Note: the PDK is modified. The flow below ran on IHP SG13G2 with a modified .lib file, in which the cells' delays, pin capacitances and power were randomly rescaled. The results are therefore not those of the original IHP SG13G2. The other PDK files (.lef, .gds, wire RC) are unchanged.

### src/rtl/regfile_write_queue.sv
// In-order write queue feeding the register file write port (C/rc/le),
// with load-over-ALU enqueue priority and read-after-write hazard flags.
module regfile_write_queue #(
  parameter int DEPTH = 4
) (
  input  logic                     clk,
  input  logic                     clr,
  input  logic                     alu_valid,
  output logic                     alu_ready,
  input  logic [3:0]               alu_rd,
  input  logic [31:0]              alu_data,
  input  logic                     ld_valid,
  output logic                     ld_ready,
  input  logic [3:0]               ld_rd,
  input  logic [31:0]              ld_data,
  input  logic                     stall,
  output logic [31:0]              C,
  output logic [3:0]               rc,
  output logic                     le,
  input  logic [3:0]               ra,
  input  logic [3:0]               rb,
  output logic                     hz_a,
  output logic                     hz_b,
  output logic [$clog2(DEPTH):0]   count
);

  localparam int AW = $clog2(DEPTH);
  localparam int CW = AW + 1;

  logic [3:0]    rd_q   [DEPTH];
  logic [31:0]   data_q [DEPTH];
  logic [AW-1:0] head_q, head_d;
  logic [AW-1:0] tail_q, tail_d;
  logic [CW-1:0] count_q, count_d;

  logic          full;
  logic          empty;
  logic          enq;
  logic          deq;
  logic [3:0]    enq_rd;
  logic [31:0]   enq_data;
  logic [AW-1:0]    off [DEPTH];
  logic [DEPTH-1:0] vld;

  // Ready depends only on registered count, so a same-cycle dequeue never frees a slot.
  assign full      = (count_q == CW'(DEPTH));
  assign empty     = (count_q == '0);
  assign ld_ready  = ~full;
  assign alu_ready = ~full & ~ld_valid;

  assign enq      = (ld_valid & ld_ready) | (alu_valid & alu_ready);
  assign enq_rd   = ld_valid ? ld_rd   : alu_rd;
  assign enq_data = ld_valid ? ld_data : alu_data;
  assign deq      = ~empty & ~stall;

  assign le    = ~deq;
  assign C     = empty ? 32'd0 : data_q[head_q];
  assign rc    = empty ? 4'd0  : rd_q[head_q];
  assign count = count_q;

  always_comb begin
    head_d  = head_q;
    tail_d  = tail_q;
    count_d = count_q;
    if (enq) tail_d = tail_q + AW'(1);
    if (deq) head_d = head_q + AW'(1);
    case ({enq, deq})
      2'b10:   count_d = count_q + CW'(1);
      2'b01:   count_d = count_q - CW'(1);
      default: count_d = count_q;
    endcase
  end

  always_ff @(posedge clk) begin
    if (clr) begin
      head_q  <= '0;
      tail_q  <= '0;
      count_q <= '0;
    end else begin
      head_q  <= head_d;
      tail_q  <= tail_d;
      count_q <= count_d;
    end
  end

  always_ff @(posedge clk) begin
    if (!clr && enq) begin
      rd_q[tail_q]   <= enq_rd;
      data_q[tail_q] <= enq_data;
    end
  end

  // An entry is live when its distance from head is below count; this includes the head being written.
  always_comb begin
    hz_a = 1'b0;
    hz_b = 1'b0;
    for (int i = 0; i < DEPTH; i++) begin
      off[i] = AW'(i) - head_q;
      vld[i] = ({1'b0, off[i]} < count_q);
      if (vld[i] && rd_q[i] == ra) hz_a = 1'b1;
      if (vld[i] && rd_q[i] == rb) hz_b = 1'b1;
    end
  end

endmodule

### config.mk
export PLATFORM = ihp-sg13g2
export DESIGN_NAME = regfile_write_queue
export DESIGN_NICKNAME = d
export VERILOG_FILES = /design/src/rtl/regfile_write_queue.sv
export SDC_FILE = /design/constraint.sdc
export NUM_CORES = 1
export LEC_CHECK = 0
export BUFFER_PORTS_ARGS = -buffer_cell sg13g2_buf_2
export CORE_ASPECT_RATIO = 0.9
export CORE_MARGIN = 25
export CORE_UTILIZATION = 40
export DETAILED_ROUTE_END_ITERATION = 10
export HOLD_SLACK_MARGIN = 0.15
export LIB_FILES = /design/modified/sg13g2_stdcell_typ_1p20V_25C.lib
export RECOVER_POWER = 25
export SLEW_MARGIN = 20
export SYNTH_ARGS = -nofsm -noshare
export SYNTH_HDL_FRONTEND = slang
export SYNTH_SLANG_ARGS = --single-unit
### constraint.sdc
create_clock -name clk -period 1.15 [get_ports clk]
set_clock_uncertainty 0.05 [all_clocks]
set_input_delay 0.1725 -clock clk [delete_from_list [all_inputs] [get_ports clk]]
set_output_delay 0.1725 -clock clk [all_outputs]
set_load 0.005 [all_outputs]
### ihp-sg13g2_excerpts/config.mk
# Excerpt of ihp-sg13g2/config.mk
# The design's config.mk overrides what is set with ?=.
export DONT_USE_CELLS += \
sg13g2_lgcp_1 \
sg13g2_sighold \
sg13g2_slgcp_1 \
sg13g2_dfrbp_2
export IO_PLACER_V ?= Metal2
export IO_PLACER_H ?= Metal3
export CORE_MARGIN ?= 17.5
export PLACE_DENSITY ?= 0.65
export MIN_ROUTING_LAYER    ?= Metal2
export MAX_ROUTING_LAYER    ?= Metal5
### ihp-sg13g2_excerpts/tech.lef
# Excerpt of ihp-sg13g2/lef/sg13g2_tech.lef
LAYER Metal2
  TYPE ROUTING ;
  DIRECTION VERTICAL ;
  PITCH 0.48 ;
  WIDTH 0.20 ;
END Metal2
LAYER Metal3
  TYPE ROUTING ;
  DIRECTION HORIZONTAL ;
  PITCH 0.42 ;
  WIDTH 0.20 ;
END Metal3
LAYER Metal4
  TYPE ROUTING ;
  DIRECTION VERTICAL ;
  PITCH 0.48 ;
  WIDTH 0.20 ;
END Metal4
LAYER Metal5
  TYPE ROUTING ;
  DIRECTION HORIZONTAL ;
  PITCH 0.42 ;
  WIDTH 0.20 ;
END Metal5
# Excerpt of ihp-sg13g2/lef/sg13g2_stdcell.lef
SITE CoreSite
  CLASS CORE ;
  SIZE 0.48 BY 3.78 ;
END CoreSite
### ihp-sg13g2_excerpts/setRC.tcl
# Excerpt of ihp-sg13g2/setRC.tcl
# kohm/um and pF/um, for estimates until the routed wires are extracted.
set_layer_rc -layer Metal2 -resistance 2.53519E-03 -capacitance 1.69121E-04
set_layer_rc -layer Metal3 -resistance 1.54329E-03 -capacitance 1.82832E-04
set_layer_rc -layer Metal4 -resistance 6.31424E-04 -capacitance 1.66454E-04
set_layer_rc -layer Metal5 -resistance 6.84051E-04 -capacitance 8.57431E-05
set_wire_rc -signal -resistance 2.07259E-03 -capacitance 1.73072E-04
set_wire_rc -clock -resistance 2.48603E-03 -capacitance 1.44812E-04
### ihp-sg13g2_excerpts/modified/cells.lib
/* modified .lib: these are not the original PDK's values */
/* Excerpt of the modified library that the flow read. It holds, for a selection of cell families,
   the type with the most total area after synthesis of the first run. It also covers part of the
   worst setup path after layout of the first run. Some of that path's arcs have their delay table,
   with only the index points near the path's slews and loads. Where several tables fit an arc's
   edges, the slowest sets its delay; tables that set no delay on this path are left out. Further
   tables are examples, with their first few index points only. Everything else is left out. */
/* /design/modified/sg13g2_stdcell_typ_1p20V_25C.lib (modified) */
library (sg13g2_stdcell_typ_1p20V_25C) {
  delay_model : table_lookup;
  capacitive_load_unit (1,pf);
  leakage_power_unit : "1pW";
  time_unit : "1ns";
  voltage_unit : "1V";
  input_threshold_pct_fall : 50;
  input_threshold_pct_rise : 50;
  nom_voltage : 1.2;
  output_threshold_pct_fall : 50;
  output_threshold_pct_rise : 50;
  slew_lower_threshold_pct_fall : 20;
  slew_lower_threshold_pct_rise : 20;
  slew_upper_threshold_pct_fall : 80;
  slew_upper_threshold_pct_rise : 80;
  power_lut_template (POWER_7x7ds1) {
    variable_1 : input_transition_time;
    variable_2 : total_output_net_capacitance;
  }
  lu_table_template (TIMING_DELAY_7x7ds1) {
    variable_1 : input_net_transition;
    variable_2 : total_output_net_capacitance;
  }
  power_lut_template (passive_POWER_7x1ds1) {
    variable_1 : input_transition_time;
  }
  cell (sg13g2_a21oi_1) {
    area : 9.072;
    cell_leakage_power : 74.41;
    pin (Y) {
      direction : "output";
      function : "!((A1*A2)+B1)";
      max_capacitance : 0.3;
    }
    pin (A1) {
      direction : "input";
      capacitance : 0.00313448;
      rise_capacitance : 0.00310536;
      fall_capacitance : 0.0031636;
    }
    pin (A2) {
      direction : "input";
      capacitance : 0.00317147;
      rise_capacitance : 0.00321965;
      fall_capacitance : 0.00312329;
    }
    pin (B1) {
      direction : "input";
      capacitance : 0.00299342;
      rise_capacitance : 0.00306675;
      fall_capacitance : 0.0029201;
    }
  }
  cell (sg13g2_a221oi_1) {
    area : 14.5152;
    pin (Y) {
      direction : "output";
      function : "!((A1*A2)+(B1*B2)+C1)";
      max_capacitance : 0.3;
      timing () {
        related_pin : "A2";
        timing_sense : negative_unate;
        timing_type : combinational;
        when : "(A1 * !B1 * !B2 * !C1)";
        cell_fall (TIMING_DELAY_7x7ds1) {
          index_1 ("0.0186, 0.0966");
          index_2 ("0.001, 0.0234");
          values ( \
            "0.0596188, 0.16774", \
            "0.0954649, 0.208074" \
          );
        }
      }
    }
    pin (A1) {
      direction : "input";
      capacitance : 0.00308521;
      rise_capacitance : 0.0030589;
      fall_capacitance : 0.00311152;
    }
    pin (A2) {
      direction : "input";
      capacitance : 0.00312257;
      rise_capacitance : 0.00317279;
      fall_capacitance : 0.00307236;
    }
    pin (B1) {
      direction : "input";
      capacitance : 0.00304151;
      rise_capacitance : 0.00303286;
      fall_capacitance : 0.00305016;
    }
    pin (B2) {
      direction : "input";
      capacitance : 0.00314141;
      rise_capacitance : 0.00320866;
      fall_capacitance : 0.00307418;
    }
    pin (C1) {
      direction : "input";
      capacitance : 0.00297014;
      rise_capacitance : 0.0030507;
      fall_capacitance : 0.00288957;
    }
  }
  cell (sg13g2_and2_1) {
    area : 9.072;
    cell_leakage_power : 55.044;
    pin (X) {
      direction : "output";
      function : "(A*B)";
      max_capacitance : 0.3;
      timing () {
        related_pin : "A";
        timing_sense : positive_unate;
        timing_type : combinational;
        cell_rise (TIMING_DELAY_7x7ds1) {
          index_1 ("0.0186, 0.0966, 0.174");
          index_2 ("0.001, 0.0234");
          values ( \
            "0.0503861, 0.102662", \
            "0.0748503, 0.127866", \
            "0.0909044, 0.144548" \
          );
        }
      }
    }
    pin (A) {
      direction : "input";
      capacitance : 0.00195777;
      rise_capacitance : 0.00195916;
      fall_capacitance : 0.00195637;
    }
    pin (B) {
      direction : "input";
      capacitance : 0.00195281;
      rise_capacitance : 0.00199391;
      fall_capacitance : 0.00191171;
    }
  }
  cell (sg13g2_buf_16) {
    area : 45.36;
    cell_leakage_power : 1080.6;
    pin (X) {
      direction : "output";
      function : "A";
      max_capacitance : 4.8;
      internal_power () {
        related_pin : "A";
        rise_power (POWER_7x7ds1) {
          index_1 ("0.0186, 0.0966, 0.174");
          index_2 ("0.001, 0.3744, 0.624");
          values ( \
            "0.07398, 0.0823274, 0.0828838", \
            "0.0728167, 0.0786105, 0.0805334", \
            "0.0740017, 0.0773407, 0.0779163" \
          );
        }
      }
    }
    pin (A) {
      direction : "input";
      capacitance : 0.0114234;
      rise_capacitance : 0.011615;
      fall_capacitance : 0.0112319;
    }
  }
  cell (sg13g2_buf_2) {
    area : 9.072;
    pin (X) {
      direction : "output";
      function : "A";
      max_capacitance : 0.6;
      timing () {
        related_pin : "A";
        timing_sense : positive_unate;
        timing_type : combinational;
        cell_fall (TIMING_DELAY_7x7ds1) {
          index_1 ("0.0966, 0.174");
          index_2 ("0.001, 0.0468, 0.078");
          values ( \
            "0.101222, 0.166555, 0.203187", \
            "0.126029, 0.193343, 0.230134" \
          );
        }
      }
    }
    pin (A) {
      direction : "input";
      capacitance : 0.0017549;
      rise_capacitance : 0.00178421;
      fall_capacitance : 0.0017256;
    }
  }
  cell (sg13g2_dfrbpq_1) {
    area : 48.9888;
    cell_leakage_power : 403.308;
    pin (Q) {
      direction : "output";
      function : "IQ";
      max_capacitance : 0.3;
    }
    pin (CLK) {
      direction : "input";
      capacitance : 0.00240962;
      rise_capacitance : 0.00258333;
      fall_capacitance : 0.00220696;
      internal_power () {
        rise_power (passive_POWER_7x1ds1) {
          index_1 ("0.0186, 0.0966");
          values ( \
            "0.0138085, 0.0133256" \
          );
        }
      }
    }
    pin (D) {
      direction : "input";
      capacitance : 0.00123507;
      rise_capacitance : 0.00122629;
      fall_capacitance : 0.00124386;
    }
    pin (RESET_B) {
      direction : "input";
      capacitance : 0.00442539;
      rise_capacitance : 0.00443403;
      fall_capacitance : 0.00441819;
    }
    ff (IQ,IQN) {
      clear : "RESET_B'";
      clocked_on : "CLK";
      next_state : "D";
    }
  }
  cell (sg13g2_dfrbpq_2) {
    area : 50.8032;
    pin (Q) {
      direction : "output";
      function : "IQ";
      max_capacitance : 0.6;
      timing () {
        related_pin : "CLK";
        timing_sense : non_unate;
        timing_type : rising_edge;
        cell_fall (TIMING_DELAY_7x7ds1) {
          index_1 ("0.0186, 0.0966");
          index_2 ("0.001, 0.0468, 0.078");
          values ( \
            "0.125097, 0.171877, 0.198171", \
            "0.15328, 0.200006, 0.226328" \
          );
        }
      }
    }
    pin (CLK) {
      direction : "input";
      capacitance : 0.00241778;
      rise_capacitance : 0.00259179;
      fall_capacitance : 0.00221477;
    }
    pin (D) {
      direction : "input";
      capacitance : 0.00123825;
      rise_capacitance : 0.0012296;
      fall_capacitance : 0.00124692;
    }
    pin (RESET_B) {
      direction : "input";
      capacitance : 0.00446373;
      rise_capacitance : 0.00447274;
      fall_capacitance : 0.00445622;
    }
    ff (IQ,IQN) {
      clear : "RESET_B'";
      clocked_on : "CLK";
      next_state : "D";
    }
  }
  cell (sg13g2_inv_1) {
    area : 5.4432;
    cell_leakage_power : 30.8716;
    pin (Y) {
      direction : "output";
      function : "!(A)";
      max_capacitance : 0.3;
      timing () {
        related_pin : "A";
        timing_sense : negative_unate;
        timing_type : combinational;
        cell_rise (TIMING_DELAY_7x7ds1) {
          index_1 ("0.0186, 0.0966");
          index_2 ("0.001, 0.0234, 0.039");
          values ( \
            "0.0191252, 0.0789541, 0.119167", \
            "0.0370451, 0.118462, 0.160278" \
          );
        }
      }
    }
    pin (A) {
      direction : "input";
      capacitance : 0.00206456;
      rise_capacitance : 0.00210182;
      fall_capacitance : 0.00202731;
    }
  }
  cell (sg13g2_mux2_1) {
    area : 18.144;
    cell_leakage_power : 105.926;
    pin (X) {
      direction : "output";
      function : "(!S*A0)+(S*A1)";
      max_capacitance : 0.3;
      timing () {
        related_pin : "A0";
        timing_sense : positive_unate;
        timing_type : combinational;
        cell_rise (TIMING_DELAY_7x7ds1) {
          index_1 ("0.0186, 0.0966");
          index_2 ("0.001, 0.0234");
          values ( \
            "0.0583219, 0.110455", \
            "0.0845385, 0.136917" \
          );
        }
      }
      internal_power () {
        related_pin : "S";
        rise_power (POWER_7x7ds1) {
          index_1 ("0.0186, 0.0966, 0.174");
          index_2 ("0.001, 0.0234");
          values ( \
            "0.0137059, 0.0142806", \
            "0.013568, 0.0141136", \
            "0.0135209, 0.0139595" \
          );
        }
      }
    }
    pin (A0) {
      direction : "input";
      capacitance : 0.00250249;
      rise_capacitance : 0.00254071;
      fall_capacitance : 0.00246427;
    }
    pin (A1) {
      direction : "input";
      capacitance : 0.00259615;
      rise_capacitance : 0.00263421;
      fall_capacitance : 0.00255809;
    }
    pin (S) {
      direction : "input";
      capacitance : 0.00454528;
      rise_capacitance : 0.00458693;
      fall_capacitance : 0.00450363;
    }
  }
  cell (sg13g2_nand2_1) {
    area : 7.2576;
    cell_leakage_power : 34.9356;
    pin (Y) {
      direction : "output";
      function : "!(A*B)";
      max_capacitance : 0.3;
    }
    pin (A) {
      direction : "input";
      capacitance : 0.00285707;
      rise_capacitance : 0.00289836;
      fall_capacitance : 0.00281578;
    }
    pin (B) {
      direction : "input";
      capacitance : 0.00294834;
      rise_capacitance : 0.00306507;
      fall_capacitance : 0.0028316;
    }
  }
  cell (sg13g2_nand4_1) {
    area : 10.8864;
    pin (Y) {
      direction : "output";
      function : "!(A*B*C*D)";
      max_capacitance : 0.3;
      timing () {
        related_pin : "B";
        timing_sense : negative_unate;
        timing_type : combinational;
        cell_fall (TIMING_DELAY_7x7ds1) {
          index_1 ("0.0186, 0.0966, 0.174");
          index_2 ("0.001, 0.0234");
          values ( \
            "0.0690865, 0.241722", \
            "0.0941914, 0.272788", \
            "0.11207, 0.302247" \
          );
        }
      }
    }
    pin (A) {
      direction : "input";
      capacitance : 0.00284232;
      rise_capacitance : 0.00287345;
      fall_capacitance : 0.00281118;
    }
    pin (B) {
      direction : "input";
      capacitance : 0.00298024;
      rise_capacitance : 0.00307591;
      fall_capacitance : 0.00288455;
    }
    pin (C) {
      direction : "input";
      capacitance : 0.00299878;
      rise_capacitance : 0.00310704;
      fall_capacitance : 0.00289052;
    }
    pin (D) {
      direction : "input";
      capacitance : 0.00296935;
      rise_capacitance : 0.00309006;
      fall_capacitance : 0.00284865;
    }
  }
  cell (sg13g2_nor2_2) {
    area : 10.8864;
    pin (Y) {
      direction : "output";
      function : "!(A+B)";
      max_capacitance : 0.3;
      timing () {
        related_pin : "B";
        timing_sense : negative_unate;
        timing_type : combinational;
        cell_rise (TIMING_DELAY_7x7ds1) {
          index_1 ("0.0186, 0.0966");
          index_2 ("0.001, 0.0234, 0.039");
          values ( \
            "0.0211214, 0.0675357, 0.098583", \
            "0.0350777, 0.0906046, 0.122349" \
          );
        }
      }
    }
    pin (A) {
      direction : "input";
      capacitance : 0.00528102;
      rise_capacitance : 0.00523942;
      fall_capacitance : 0.00532263;
    }
    pin (B) {
      direction : "input";
      capacitance : 0.00509993;
      rise_capacitance : 0.00523352;
      fall_capacitance : 0.00496633;
    }
  }
  cell (sg13g2_nor4_1) {
    area : 10.8864;
    cell_leakage_power : 55.8666;
    pin (Y) {
      direction : "output";
      function : "!(A+B+C+D)";
      max_capacitance : 0.3;
    }
    pin (A) {
      direction : "input";
      capacitance : 0.00271794;
      rise_capacitance : 0.00268668;
      fall_capacitance : 0.00274919;
    }
    pin (B) {
      direction : "input";
      capacitance : 0.00273273;
      rise_capacitance : 0.00272442;
      fall_capacitance : 0.00274103;
    }
    pin (C) {
      direction : "input";
      capacitance : 0.00270482;
      rise_capacitance : 0.00271741;
      fall_capacitance : 0.00269222;
    }
    pin (D) {
      direction : "input";
      capacitance : 0.00257766;
      rise_capacitance : 0.00266126;
      fall_capacitance : 0.00249406;
    }
  }
  cell (sg13g2_o21ai_1) {
    area : 9.072;
    cell_leakage_power : 81.0496;
    pin (Y) {
      direction : "output";
      function : "!((A1+A2)*B1)";
      max_capacitance : 0.3;
      timing () {
        related_pin : "A2";
        timing_sense : negative_unate;
        timing_type : combinational;
        cell_rise (TIMING_DELAY_7x7ds1) {
          index_1 ("0.0966, 0.174");
          index_2 ("0.001, 0.0234");
          values ( \
            "0.0799866, 0.229313", \
            "0.0987732, 0.260983" \
          );
        }
      }
    }
    pin (A1) {
      direction : "input";
      capacitance : 0.00323669;
      rise_capacitance : 0.00332561;
      fall_capacitance : 0.00314776;
    }
    pin (A2) {
      direction : "input";
      capacitance : 0.00320698;
      rise_capacitance : 0.00338644;
      fall_capacitance : 0.00302751;
    }
    pin (B1) {
      direction : "input";
      capacitance : 0.00308124;
      rise_capacitance : 0.00316764;
      fall_capacitance : 0.00299485;
    }
  }
  cell (sg13g2_or3_1) {
    area : 12.7008;
    cell_leakage_power : 48.7692;
    pin (X) {
      direction : "output";
      function : "(A+B+C)";
      max_capacitance : 0.3;
      timing () {
        related_pin : "A";
        timing_sense : positive_unate;
        timing_type : combinational;
        cell_rise (TIMING_DELAY_7x7ds1) {
          index_1 ("0.0186, 0.0966, 0.174");
          index_2 ("0.001, 0.0234, 0.039");
          values ( \
            "0.060683, 0.124265, 0.165353", \
            "0.0991155, 0.163068, 0.204118", \
            "0.125245, 0.190224, 0.231238" \
          );
        }
      }
    }
    pin (A) {
      direction : "input";
      capacitance : 0.00181596;
      rise_capacitance : 0.00182337;
      fall_capacitance : 0.00180856;
    }
    pin (B) {
      direction : "input";
      capacitance : 0.00176934;
      rise_capacitance : 0.00179507;
      fall_capacitance : 0.00174362;
    }
    pin (C) {
      direction : "input";
      capacitance : 0.00168216;
      rise_capacitance : 0.00174957;
      fall_capacitance : 0.00161475;
    }
  }
  cell (sg13g2_tiehi) {
    area : 7.2576;
    cell_leakage_power : 30.775;
    pin (L_HI) {
      direction : "output";
      function : "1";
    }
  }
  cell (sg13g2_xor2_1) {
    area : 14.5152;
    cell_leakage_power : 88.7122;
    pin (X) {
      direction : "output";
      function : "(A^B)";
      max_capacitance : 0.3;
      timing () {
        related_pin : "A";
        timing_sense : non_unate;
        timing_type : combinational;
        cell_rise (TIMING_DELAY_7x7ds1) {
          index_1 ("0.0186, 0.0966, 0.174");
          index_2 ("0.001, 0.0234");
          values ( \
            "0.0428701, 0.139187", \
            "0.0637579, 0.16335", \
            "0.0765405, 0.18369" \
          );
        }
      }
    }
    pin (A) {
      direction : "input";
      capacitance : 0.0042515;
      rise_capacitance : 0.0043021;
      fall_capacitance : 0.00420089;
    }
    pin (B) {
      direction : "input";
      capacitance : 0.00380035;
      rise_capacitance : 0.00386041;
      fall_capacitance : 0.00374029;
    }
  }
}
Results with the modified .lib:
# ---- Word-level counts from Yosys, hierarchy flattened
# Memories as Yosys holds them, arrays and structs flattened. A register that Yosys moved wholly into a read port is not among the register bits.
# Index checks and enable logic that the tools add are counted.
dict set report classes {
  n_addsub 8
  magnitude_cmp 4
  eq_ne 11
  mux 19
  bitwise 10
  n_reduce_logical 12
}
# operator n
set ops {}
lappend ops {{$mux 32} 2}
lappend ops {{$eq 4x4->1} 8}
lappend ops {{$lt 2x3->1} 4}
lappend ops {{$mux 1} 10}
lappend ops {{$logic_and 1x1->1} 9}
lappend ops {{$mux 2} 4}
lappend ops {{$mux 4} 2}
lappend ops {{$pmux 3 s2} 1}
lappend ops {{$not 1->1} 5}
lappend ops {{$add 2x1->2 const B} 2}
lappend ops {{$and 1x1->1} 4}
lappend ops {{$sub 1x2->2 const A} 2}
lappend ops {{$sub 2x2->2 const A} 2}
lappend ops {{$add 3x1->3 const B} 1}
lappend ops {{$eq 3x3->1 const B} 1}
lappend ops {{$logic_not 3->1} 1}
lappend ops {{$sub 3x1->3 const B} 1}
lappend ops {{$eq 2x1->1 const B} 1}
lappend ops {{$eq 2x2->1 const B} 1}
lappend ops {{$reduce_bool 2->1} 1}
lappend ops {{$logic_not 1->1} 1}
lappend ops {{$or 1x1->1} 1}
dict set report totals {
  register_bits 7
  ramBits 144
  output_inout_bits 44
  wordCells 69
  n_memories 2
}
# name words width rd rd_ports_with_merged_regs write_ports line
set mem_list {}
lappend mem_list {data_q 4 32 1 1 1 31} ;# logic [31:0] data_q [DEPTH];
lappend mem_list {rd_q 4 4 5 1 1 30} ;# logic [3:0] rd_q [DEPTH];

# ---- Logic depth before layout (Yosys ltp)
# Gate-level depths: netlist of the first run.
dict set report depth {
  depth_word 8
  mapped_depth 7
}

# ---- Worst setup path after synthesis of the first run
# No wires, ideal clock.
dict set report synth_timing {
  path_type {register -> register}
  from {register count_q[2], in the netlist count[2]}
  to {memory rd_q[0][0]}
  setup_ns 0.087
  t_arrival_ns 0.933
  required_ns 1.013
  setup_slack_ns 0.080
  path_stages_with_launch 8
  path_buffers 3
  cell_sequence {dfrbpq_1 buf_16 nor2b_2 a221oi_1 nand3b_1 buf_8 buf_16 mux2_1}
}
dict set report synth_between {
  elab_chain_len 8
  word_cells_on_any_way 9
  cone_classes {1 x eq/ne; 2 x mux; 5 x bitwise; 1 x reduce/logical}
}
# element line
set synth_rtl {}
lappend synth_rtl {{start, declared} 34} ;# logic [CW-1:0] count_q, count_d;
lappend synth_rtl {{start signal, assigned} 82} ;# count_q <= count_d;
lappend synth_rtl {{$eq 3x3->1 (*)} 46} ;# assign full = (count_q == CW'(DEPTH));
lappend synth_rtl {{$not 1->1 (*)} {48, 49}}
lappend synth_rtl {{$and 1x1->1} 49} ;# assign alu_ready = ~full & ~ld_valid;
lappend synth_rtl {{$and 1x1->1} 51} ;# assign enq = (ld_valid & ld_ready) | (alu_valid & alu_ready);
lappend synth_rtl {{$or 1x1->1 (*)} 51}
lappend synth_rtl {{$logic_and 1x1->1 (*)} 87} ;# if (!clr && enq) begin
lappend synth_rtl {{$mux 1 (*)} 87}
lappend synth_rtl {{$mux 1 (not written as such) (*)} 88} ;# rd_q[tail_q] <= enq_rd;
lappend synth_rtl {{end, declared} 30}
# Every way passes the cells marked *; elsewhere a longest branch is shown, timed or not.

# ---- Worst setup path in the final report of the first run
dict set report layout_timing {
  from {register count_q[0], in the netlist count[0]}
  to {output hz_a}
}
dict set report layout_between {
  elab_chain_len 6
  word_cells_on_any_way 12
  cone_classes {4 x order compare; 4 x mux; 4 x reduce/logical}
}
# element line
set layout_rtl {}
lappend layout_rtl {{$lt 2x3->1} 99} ;# vld[i] = ({1'b0, off[i]} < count_q);
lappend layout_rtl {{$logic_and 1x1->1} 100} ;# if (vld[i] && rd_q[i] == ra) hz_a = 1'b1;
lappend layout_rtl {{$mux 1 (3 in series)} 100}
lappend layout_rtl {{$mux 1 (*)} 100}
lappend layout_rtl {{end, declared} 22} ;# output logic hz_a,
# Marks and branches as above.

# ---- Cells and area after synthesis of the first run, for the excerpt's cell types
# cell_type n area_um2
set synth_cell_usage {}
lappend synth_cell_usage {dfrbpq_1 153 7495.3}
lappend synth_cell_usage {mux2_1 181 3284.1}
lappend synth_cell_usage {buf_16 13 589.7}
lappend synth_cell_usage {xor2_1 33 479.0}
lappend synth_cell_usage {and2_1 36 326.6}
lappend synth_cell_usage {nor4_1 10 108.9}
lappend synth_cell_usage {a21oi_1 9 81.6}
lappend synth_cell_usage {nand2_1 10 72.6}
lappend synth_cell_usage {buf_2 7 63.5}
lappend synth_cell_usage {a221oi_1 3 43.5}
lappend synth_cell_usage {o21ai_1 4 36.3}
lappend synth_cell_usage {inv_1 6 32.7}
lappend synth_cell_usage {or3_1 2 25.4}
lappend synth_cell_usage {nand4_1 2 21.8}
lappend synth_cell_usage {tiehi 1 7.3}
lappend synth_cell_usage {{other types (15)} 114 2106.5}
lappend synth_cell_usage {{all cells} 584 14774.6}

# ---- Cell delays on the worst setup path of the routed design of the first run
# Loads are pin plus wire capacitance. Wire resistance can move a delay away from a plain table lookup.
dict set report layout_launch {
  path_type {register -> output}
  launch_clk_at_ns 0.3334
}
# cell_type arc edges wire_delay_in_ns input_transition_ns load_cap_pF arc_delay_ns t_out_ns
set layout_path_arcs {}
lappend layout_path_arcs {dfrbpq_2 CLK->Q rise->fall 0.0000 0.0269 0.0144 0.1417 0.4751}
lappend layout_path_arcs {buf_8 A->X fall->fall 0.0002 0.0263 0.0330 0.0811 0.5563}
lappend layout_path_arcs {nor2_2 B->Y fall->rise 0.0001 0.0284 0.0069 0.0354 0.5918}
lappend layout_path_arcs {a221oi_1 A2->Y rise->fall 0.0001 0.0345 0.0095 0.1085 0.7003}
lappend layout_path_arcs {o21ai_1 A2->Y fall->rise 0.0001 0.1082 0.0058 0.1152 0.8156}
lappend layout_path_arcs {nand4_1 B->Y rise->fall 0.0001 0.0926 0.0060 0.1322 0.9480}
lappend layout_path_arcs {buf_2 A->X fall->fall 0.0001 0.1019 0.0098 0.1154 1.0634}
dict set report layout_path_end {
  t_arrival_ns 1.0636
  required_ns 0.9275
  setup_slack_ns -0.1361
}

Results with the modified .lib:
==> results of run 1 <==
what timing repair did:
item,in CTS,in global routing
setup buffers,17,16
endpoints found under the setup margin,167,180
resized for setup,152,49
gates cloned,0,0
hold endpoints to repair,151,0
hold buffers,75,0
pin swaps,11,11
placed cells by master, fill, tap and decap left out, types with 5 or more instances in the layout:
cell type / n
sg13g2_mux2_1: 181
sg13g2_tiehi: 153
sg13g2_dfrbpq_1: 148
sg13g2_buf_2: 134
sg13g2_buf_8: 77
sg13g2_dlygate4sd3_1: 74
sg13g2_buf_16: 48
sg13g2_buf_1: 38
sg13g2_mux4_1: 36
sg13g2_and2_1: 36
sg13g2_xor2_1: 33
sg13g2_buf_4: 12
sg13g2_nor4_1: 9
sg13g2_nand2_1: 8
sg13g2_a21oi_1: 8
sg13g2_nand3_1: 8
sg13g2_nor2_1: 6
sg13g2_inv_1: 5
sg13g2_dfrbpq_2: 5
per-stage QoR:
step,TNS (ns),worst slack [ns]
6_report,-9.48,-0.136
5_1_grt,-24.73,-0.214
4_1_cts,-9.21,-0.167
3_5_place_dp,-18.34,-0.194
3_3_place_gp,-19.19,-0.193
2_1_floorplan,0,0.0797
power by group through the flow:
| stage | Sequential, W | Combinational, W | Clock (W) |
|---|---|---|---|
| global route | 0.0132 | 0.00513 | 0.00623 |
| detailed placement | 0.0131 | 0.00403 | 0 |
| CTS | 0.0130 | 0.00459 | 0.00596 |
| global placement | 0.0130 | 0.00401 | 0 |
| finish | 0.0130 | 0.00479 | 0.00590 |
| floorplan | 0.0126 | 0.00347 | 0 |
flip-flops by register name, indices dropped and copies added (netlist names), named ones only:
signal,flops
head_q,2
tail_q,2
rd_q,16
count,3
data_q,128
per-layer routing:
layer   up-vias  wire length, microns  GRT usage  share of wire
Metal1     3040                     -          -              -
Metal5        -                     0          0              0
Metal2     2387                 16400      0.157           0.55
Metal3       20                 13100      0.109           0.44
Metal4        0                   141          0         0.0048
final cells by class:
class / instances / area [sq um] / share of cell area
clock buffer: 56 / 1610 / 0.0738
inverter: 7 / 56.2 / 0.00259
multi-input combinational: 357 / 6190 / 0.285
sequential: 153 / 7500 / 0.345
tie: 153 / 1110 / 0.0511
timing repair buffer: 328 / 5280 / 0.243
worst paths after layout:
check | startpoint | endpoint | slack (ns)
worst min-delay path | data_q[2][28] | data_q[2][28] | 0.18
worst min register to register | data_q[2][28] | data_q[2][28] | 0.18
worst max-delay path | count[0] | hz_a | -0.14
worst max register to register | count[0] | data_q[2][12] | -0.07
cells by family (layout without fill, tap and decap cells):
| kind of cell | count (synthesis) | after routing | share of synthesized area |
|---|---|---|---|
| AND/OR/NAND/NOR | 86 | 86 | 0.0540 |
| XOR/XNOR | 35 | 35 | 0.0344 |
| flip-flops | 153 | 153 | 0.507 |
| AO/OA/AOI/OAI | 19 | 19 | 0.0134 |
| multiplexers | 217 | 217 | 0.315 |
| other | 1 | 153 | 0.000491 |
| buffers and inverters | 73 | 391 | 0.0753 |
==> flow_summary.yaml, run 1 <==
cts:
  tritoncts_clock_tree: "built"
  max-clock-path-buffers: 3
  cts.sink_count: 153
  clock_latency_ns: 0.33
  cts_inserted_buffers: 49
  clock-root-buffer: "sg13g2_buf_8"
  htreeDepth: 5
  path_clk_slew_ns: 0.03
sta:
  post-route-worst-setup-slack_ns: -0.136
  min_period_ns: 1.29
  unrepaired_setup_endpoints_after_global_routing: "true"
  achievable-frequency_mhz: 778
  whs_ns: 0.179
  hold_viol: 0
  slew_viol_final: 0
  fin_crit_sh: 1.12
  setup_violations: 169
  normalized_max_slew_margin: 0.898
  actual_slew_at_the_worst_max_slew_pin_ns: 0.256
  drv_fanout: 1
logic_synthesis:
  yosysMostFrequentCell: "sg13g2_mux2_1"
  top_post_synthesis_cells_by_area: "sg13g2_dfrbpq_1, sg13g2_mux2_1, sg13g2_mux4_1"
  cell_count_after_synthesis: 584
  ys_seq_area_frac: 0.507
  ys_types: 30
  synth_area_per_cell_sq_um: 25.3
  synthFlopType: "sg13g2_dfrbpq_1"
  yosys_warnings: 1
  synthTopCellsByCount: "sg13g2_mux2_1, sg13g2_dfrbpq_1, sg13g2_buf_1"
  post_synthesis_instance_area_sq_um: 14800
  synth_seq_cells: 153
  yosys.area.top_type: "sg13g2_dfrbpq_1"
  area_fraction_of_the_dominant_cell_type_after_synthesis: 0.507
global_route:
  remaining_global_route_overflow: 0
  grt_util_overall: 0.0653
  grt_pass1_vias: 6161
  pin_count_of_the_biggest_net_entering_global_routing: 17
  wire_length_of_the_first_global_routing_pass_microns: 44200
  antenna_found_initial: 0
critical_path:
  criticalPathCategory: "flop to output port"
  cp_slowest_stage_delay_ns: 0.14
  required_ns: 0.93
  worst-path-max-fanout: 7
  critical_path_depth: 6
  cpMaxStageDelayCell: "sg13g2_dfrbpq_2"
  worstRegToRegCells: 8
  setup.worst_path.end_class: "output port"
  arrival_ns: 1.06
  startpoint_type: "flop"
  worstPathBufferInverterCount: 2
  path_cells: "buf_8 -> nor2_2 -> a221oi_1 -> o21ai_1 -> nand4_1 -> buf_2"
  worst_path_dominant_cell_family: "compound AO/OA/AOI/OAI gates"
drt:
  ant_nets: 0
  iteration_0_drc_count_of_the_detailed_router: 153
  drt_drc_violations_left: 0
  route.final.wire_length_microns: 29700
  num_vias: 5447
  drt-pass1-iter-count: 4
  avgViaCountPerCell: 5.17
  wl_per_cell_microns: 28.1
floorplan:
  die_h_microns: 232
  floorplan.core_area_sq_um: 35900
  tapcell.inserted: 0
  dieArea_sq_um: 58700
  initial_utilization: 0.412
  floorplan.io_pins: 129
  die_width_microns: 253
  row_count: 47
final_layout:
  final.fill_count: 1707
  nets: 1134
  drive_gt1_frac: 0.271
  post-route-util: 0.606
  synthToLayoutAreaGrowth_pct: 47.2
  antennaDiodeCount: 0
  fin_area_sq_um: 21700
  final_cell_count_no_fill: 1054
run:
  cap_viol_max_count: 0
power:
  combinationalPowerShare: 0.202
  power.density_nw_per_um2: 1090
  seq_power_share: 0.548
  p_switching_w: 0.00341
  p_leak_nw: 645
  power_w: 0.0237
  vdd_drop_max_uv: 16500
  power_switching_share: 0.144
  cellInternalPower_w: 0.0202
  share_clk_of_total_power: 0.249
place:
  dpl-instance-area_sq_um: 16800
  hpwlAfterDp_microns: 21400
  numPlacedInstances: 894
  port_buffers: 128
  gp_routability_congestion: 0.546
hold_path:
  worstHoldPathType: "flop to flop"
  min_delay_path_depth: 1
outcome:
  failed_checks: "fanout limit, setup timing"
  outcome: "finished, violations left"
Note: power is estimated with default switching activity, not from simulation.
==> inputs of run 2 (changes only) <==
ABC_AREA = 1   (was unset)
Results with the modified .lib:
==> run 2 against run 1 <==
  * The flow still finishes with violations (fanout limit, setup timing)
  * Sequential power increased by 3%
  * Sequential cell count is the same
  * Register-to-register slack got worse by 0.05 ns
  * Combinational power is 70% higher
  * Critical path depth rose by 2
  * Critical path type unchanged
  * Cell area grew 6.2%
  * Die area rose by 11%
  * Setup slack lost 0.012 ns
  * Via count increased by 45%
  * Routed wire length is 25% higher
  * Largest cell class is now multi-input combinational cells
  * Highest routed layer is now Metal5
==> flow_summary.yaml, run 2 <==
outcome:
  outcome: "finished, violations left"
  failed_checks: "fanout limit, setup timing"
sta:
  achievable-frequency_mhz: 770
  fin_crit_sh: 1.13
  normalized_max_slew_margin: 0.907
  unrepaired_setup_endpoints_after_global_routing: "true"
  drv_fanout: 1
  actual_slew_at_the_worst_max_slew_pin_ns: 0.234
  whs_ns: 0.160
  setup_violations: 182
  slew_viol_final: 0
  post-route-worst-setup-slack_ns: -0.148
  hold_viol: 0
  min_period_ns: 1.30
power:
  power.density_nw_per_um2: 1190
  p_leak_nw: 777
  power_w: 0.0274
  vdd_drop_max_uv: 16200
logic_synthesis:
  top_post_synthesis_cells_by_area: "sg13g2_dfrbpq_1, sg13g2_nor2_1, sg13g2_nor2_2"
  synthTopCellsByCount: "sg13g2_nor2_1, sg13g2_dfrbpq_1, sg13g2_nor2_2"
  post_synthesis_instance_area_sq_um: 16900
  ys_types: 26
  cell_count_after_synthesis: 1113
  synth_area_per_cell_sq_um: 15.1
  ys_seq_area_frac: 0.445
  yosysMostFrequentCell: "sg13g2_nor2_1"
  synth_seq_cells: 153
  area_fraction_of_the_dominant_cell_type_after_synthesis: 0.445
  yosys.area.top_type: "sg13g2_dfrbpq_1"
  synthFlopType: "sg13g2_dfrbpq_1"
  yosys_warnings: 1
drt:
  wl_per_cell_microns: 23.6
  drt_drc_violations_left: 0
  num_vias: 7903
  avgViaCountPerCell: 5.02
  ant_nets: 0
  route.final.wire_length_microns: 37100
  drt-pass1-iter-count: 4
  iteration_0_drc_count_of_the_detailed_router: 286
critical_path:
  cp_slowest_stage_delay_ns: 0.14
  arrival_ns: 1.08
  worst-path-max-fanout: 8
  criticalPathCategory: "flop to output port"
  setup.worst_path.end_class: "output port"
  required_ns: 0.93
  cpMaxStageDelayCell: "sg13g2_dfrbpq_2"
  reg2reg_setup_slack_ns: -0.12
  worst_r2r_startpoint: "count[0]"
  startpoint_type: "flop"
  worstRegToRegCells: 12
  critical_path.endpoint: "C[1]"
  path_cells: "buf_1 -> buf_8 -> buf_2 -> nor2_1 -> nor2_1 -> o21ai_1 -> a21oi_1 -> buf_2"
  regToRegEndpoint: "data_q[3][26]"
cts:
  htreeDepth: 5
  clock-root-buffer: "sg13g2_buf_8"
  path_clk_slew_ns: 0.03
  cts_inserted_buffers: 49
  cts.sink_count: 153
  max-clock-path-buffers: 3
  tritoncts_clock_tree: "built"
  clock_latency_ns: 0.33
hold_path:
  min_delay_path_depth: 2
  worstHoldPathType: "flop to flop"
place:
  port_buffers: 128
  dpl-instance-area_sq_um: 18400
  gp_routability_congestion: 0.547
  post-place-ws_ns: 0.0251
  hpwlAfterDp_microns: 27500
floorplan:
  dieArea_sq_um: 65200
  die_width_microns: 266
  row_count: 51
  tapcell.inserted: 0
  die_h_microns: 245
  initial_utilization: 0.406
  floorplan.core_area_sq_um: 41500
  floorplan.io_pins: 129
global_route:
  metal4_track_usage_gr: 0
  remaining_global_route_overflow: 0
  pin_count_of_the_biggest_net_entering_global_routing: 17
  grt_pass1_vias: 8505
  grt_use_metal2: 0.174
  wire_length_of_the_first_global_routing_pass_microns: 56400
  use_metal3: 0.129
  antenna_found_initial: 0
  grt_util_overall: 0.0747
  grt_busiest_layer: "Metal2"
final_layout:
  flip_flop_count_of_the_largest_register_all_copies_and_words_added: 128
  fin_area_sq_um: 23100
  synthToLayoutAreaGrowth_pct: 37.0
  final.fill_count: 2257
  ff_latch_area_sq_um: 7500
  post-route-util: 0.556
  largest_register: "data_q"
  final_cell_mix: "sg13g2_nor2_1, sg13g2_nor2_2, sg13g2_tiehi"
  nets: 1654
  leading_cell_type_in_the_layout_fill_and_taps_excluded: "sg13g2_nor2_1"
  antennaDiodeCount: 0
  multi_input_comb_area_sq_um: 7710
  drive_gt1_frac: 0.313
run:
  cap_viol_max_count: 0
==> run 2: logic make-up after synthesis <==
| kind of cell | Yosys count | share of synthesized area |
|---|---|---|
| XOR/XNOR | 36 | 0.0310 |
| AO/OA/AOI/OAI | 147 | 0.0791 |
| multiplexers | 36 | 0.0387 |
| buffers and inverters | 150 | 0.117 |
| other | 1 | 0.000431 |
| flip-flops | 153 | 0.445 |
| AND/OR/NAND/NOR | 590 | 0.289 |
==> run 2: worst min path at each step <==
stage                       start            end  slack, ns
floorplan            data_q[0][0]   data_q[0][0]       0.15
global placement    data_q[0][26]  data_q[0][26]       0.15
detailed placement   data_q[2][3]   data_q[2][3]       0.16
CTS                 data_q[0][25]  data_q[0][25]       0.16
global route         data_q[0][7]   data_q[0][7]       0.17
finish              data_q[0][20]  data_q[0][20]       0.16
==> run 2: worst max-delay path: cells and delay by family (launching register included) <==
kind	cells	cell delay (ns)
compound gates	2	0.15
buf+inv	4	0.37
flops	1	0.14
simple gates	2	0.07
==> run 2: timing repair <==
| action | 4_1_cts | 5_1_grt |
|---|---|---|
| hold buffers | 77 | 0 |
| setup buffers | 19 | 9 |
| cloned | 0 | 0 |
| hold endpoints to repair | 153 | 0 |
| pin swaps | 27 | 37 |
| endpoints found under the setup margin | 39 | 85 |
| resized for setup | 158 | 79 |
==> run 2: where the power goes <==
group	switching, W	internal [W]	total [W]
clock network	0.00156	0.00436	0.00592
registers	0.000865	0.0125	0.0134
logic	0.00370	0.00443	0.00813
==> run 2: metal layers <==
metal | wire (microns) | up-vias
Metal5 | 6 | -
Metal4 | 365 | 3
Metal3 | 16800 | 73
Metal2 | 19900 | 3471
Metal1 | - | 4356
==> run 2: cell type report <==
class                           instances  area share
Clock buffer                           56      0.0695
Timing Repair Buffer                  349       0.207
Sequential cell                       153       0.325
Inverter                               54      0.0173
Tie cell                              153      0.0481
Multi-Input combinational cell        809       0.334
==> run 2: metrics by stage <==
stage | instances | setup TNS (ns)
final | 1574 | -12.97
after global routing | 1574 | -26.27
after CTS | 1569 | -4.98
after detailed placement | 1418 | 0
after global placement | 1418 | 0
after floorplan | 1265 | 0
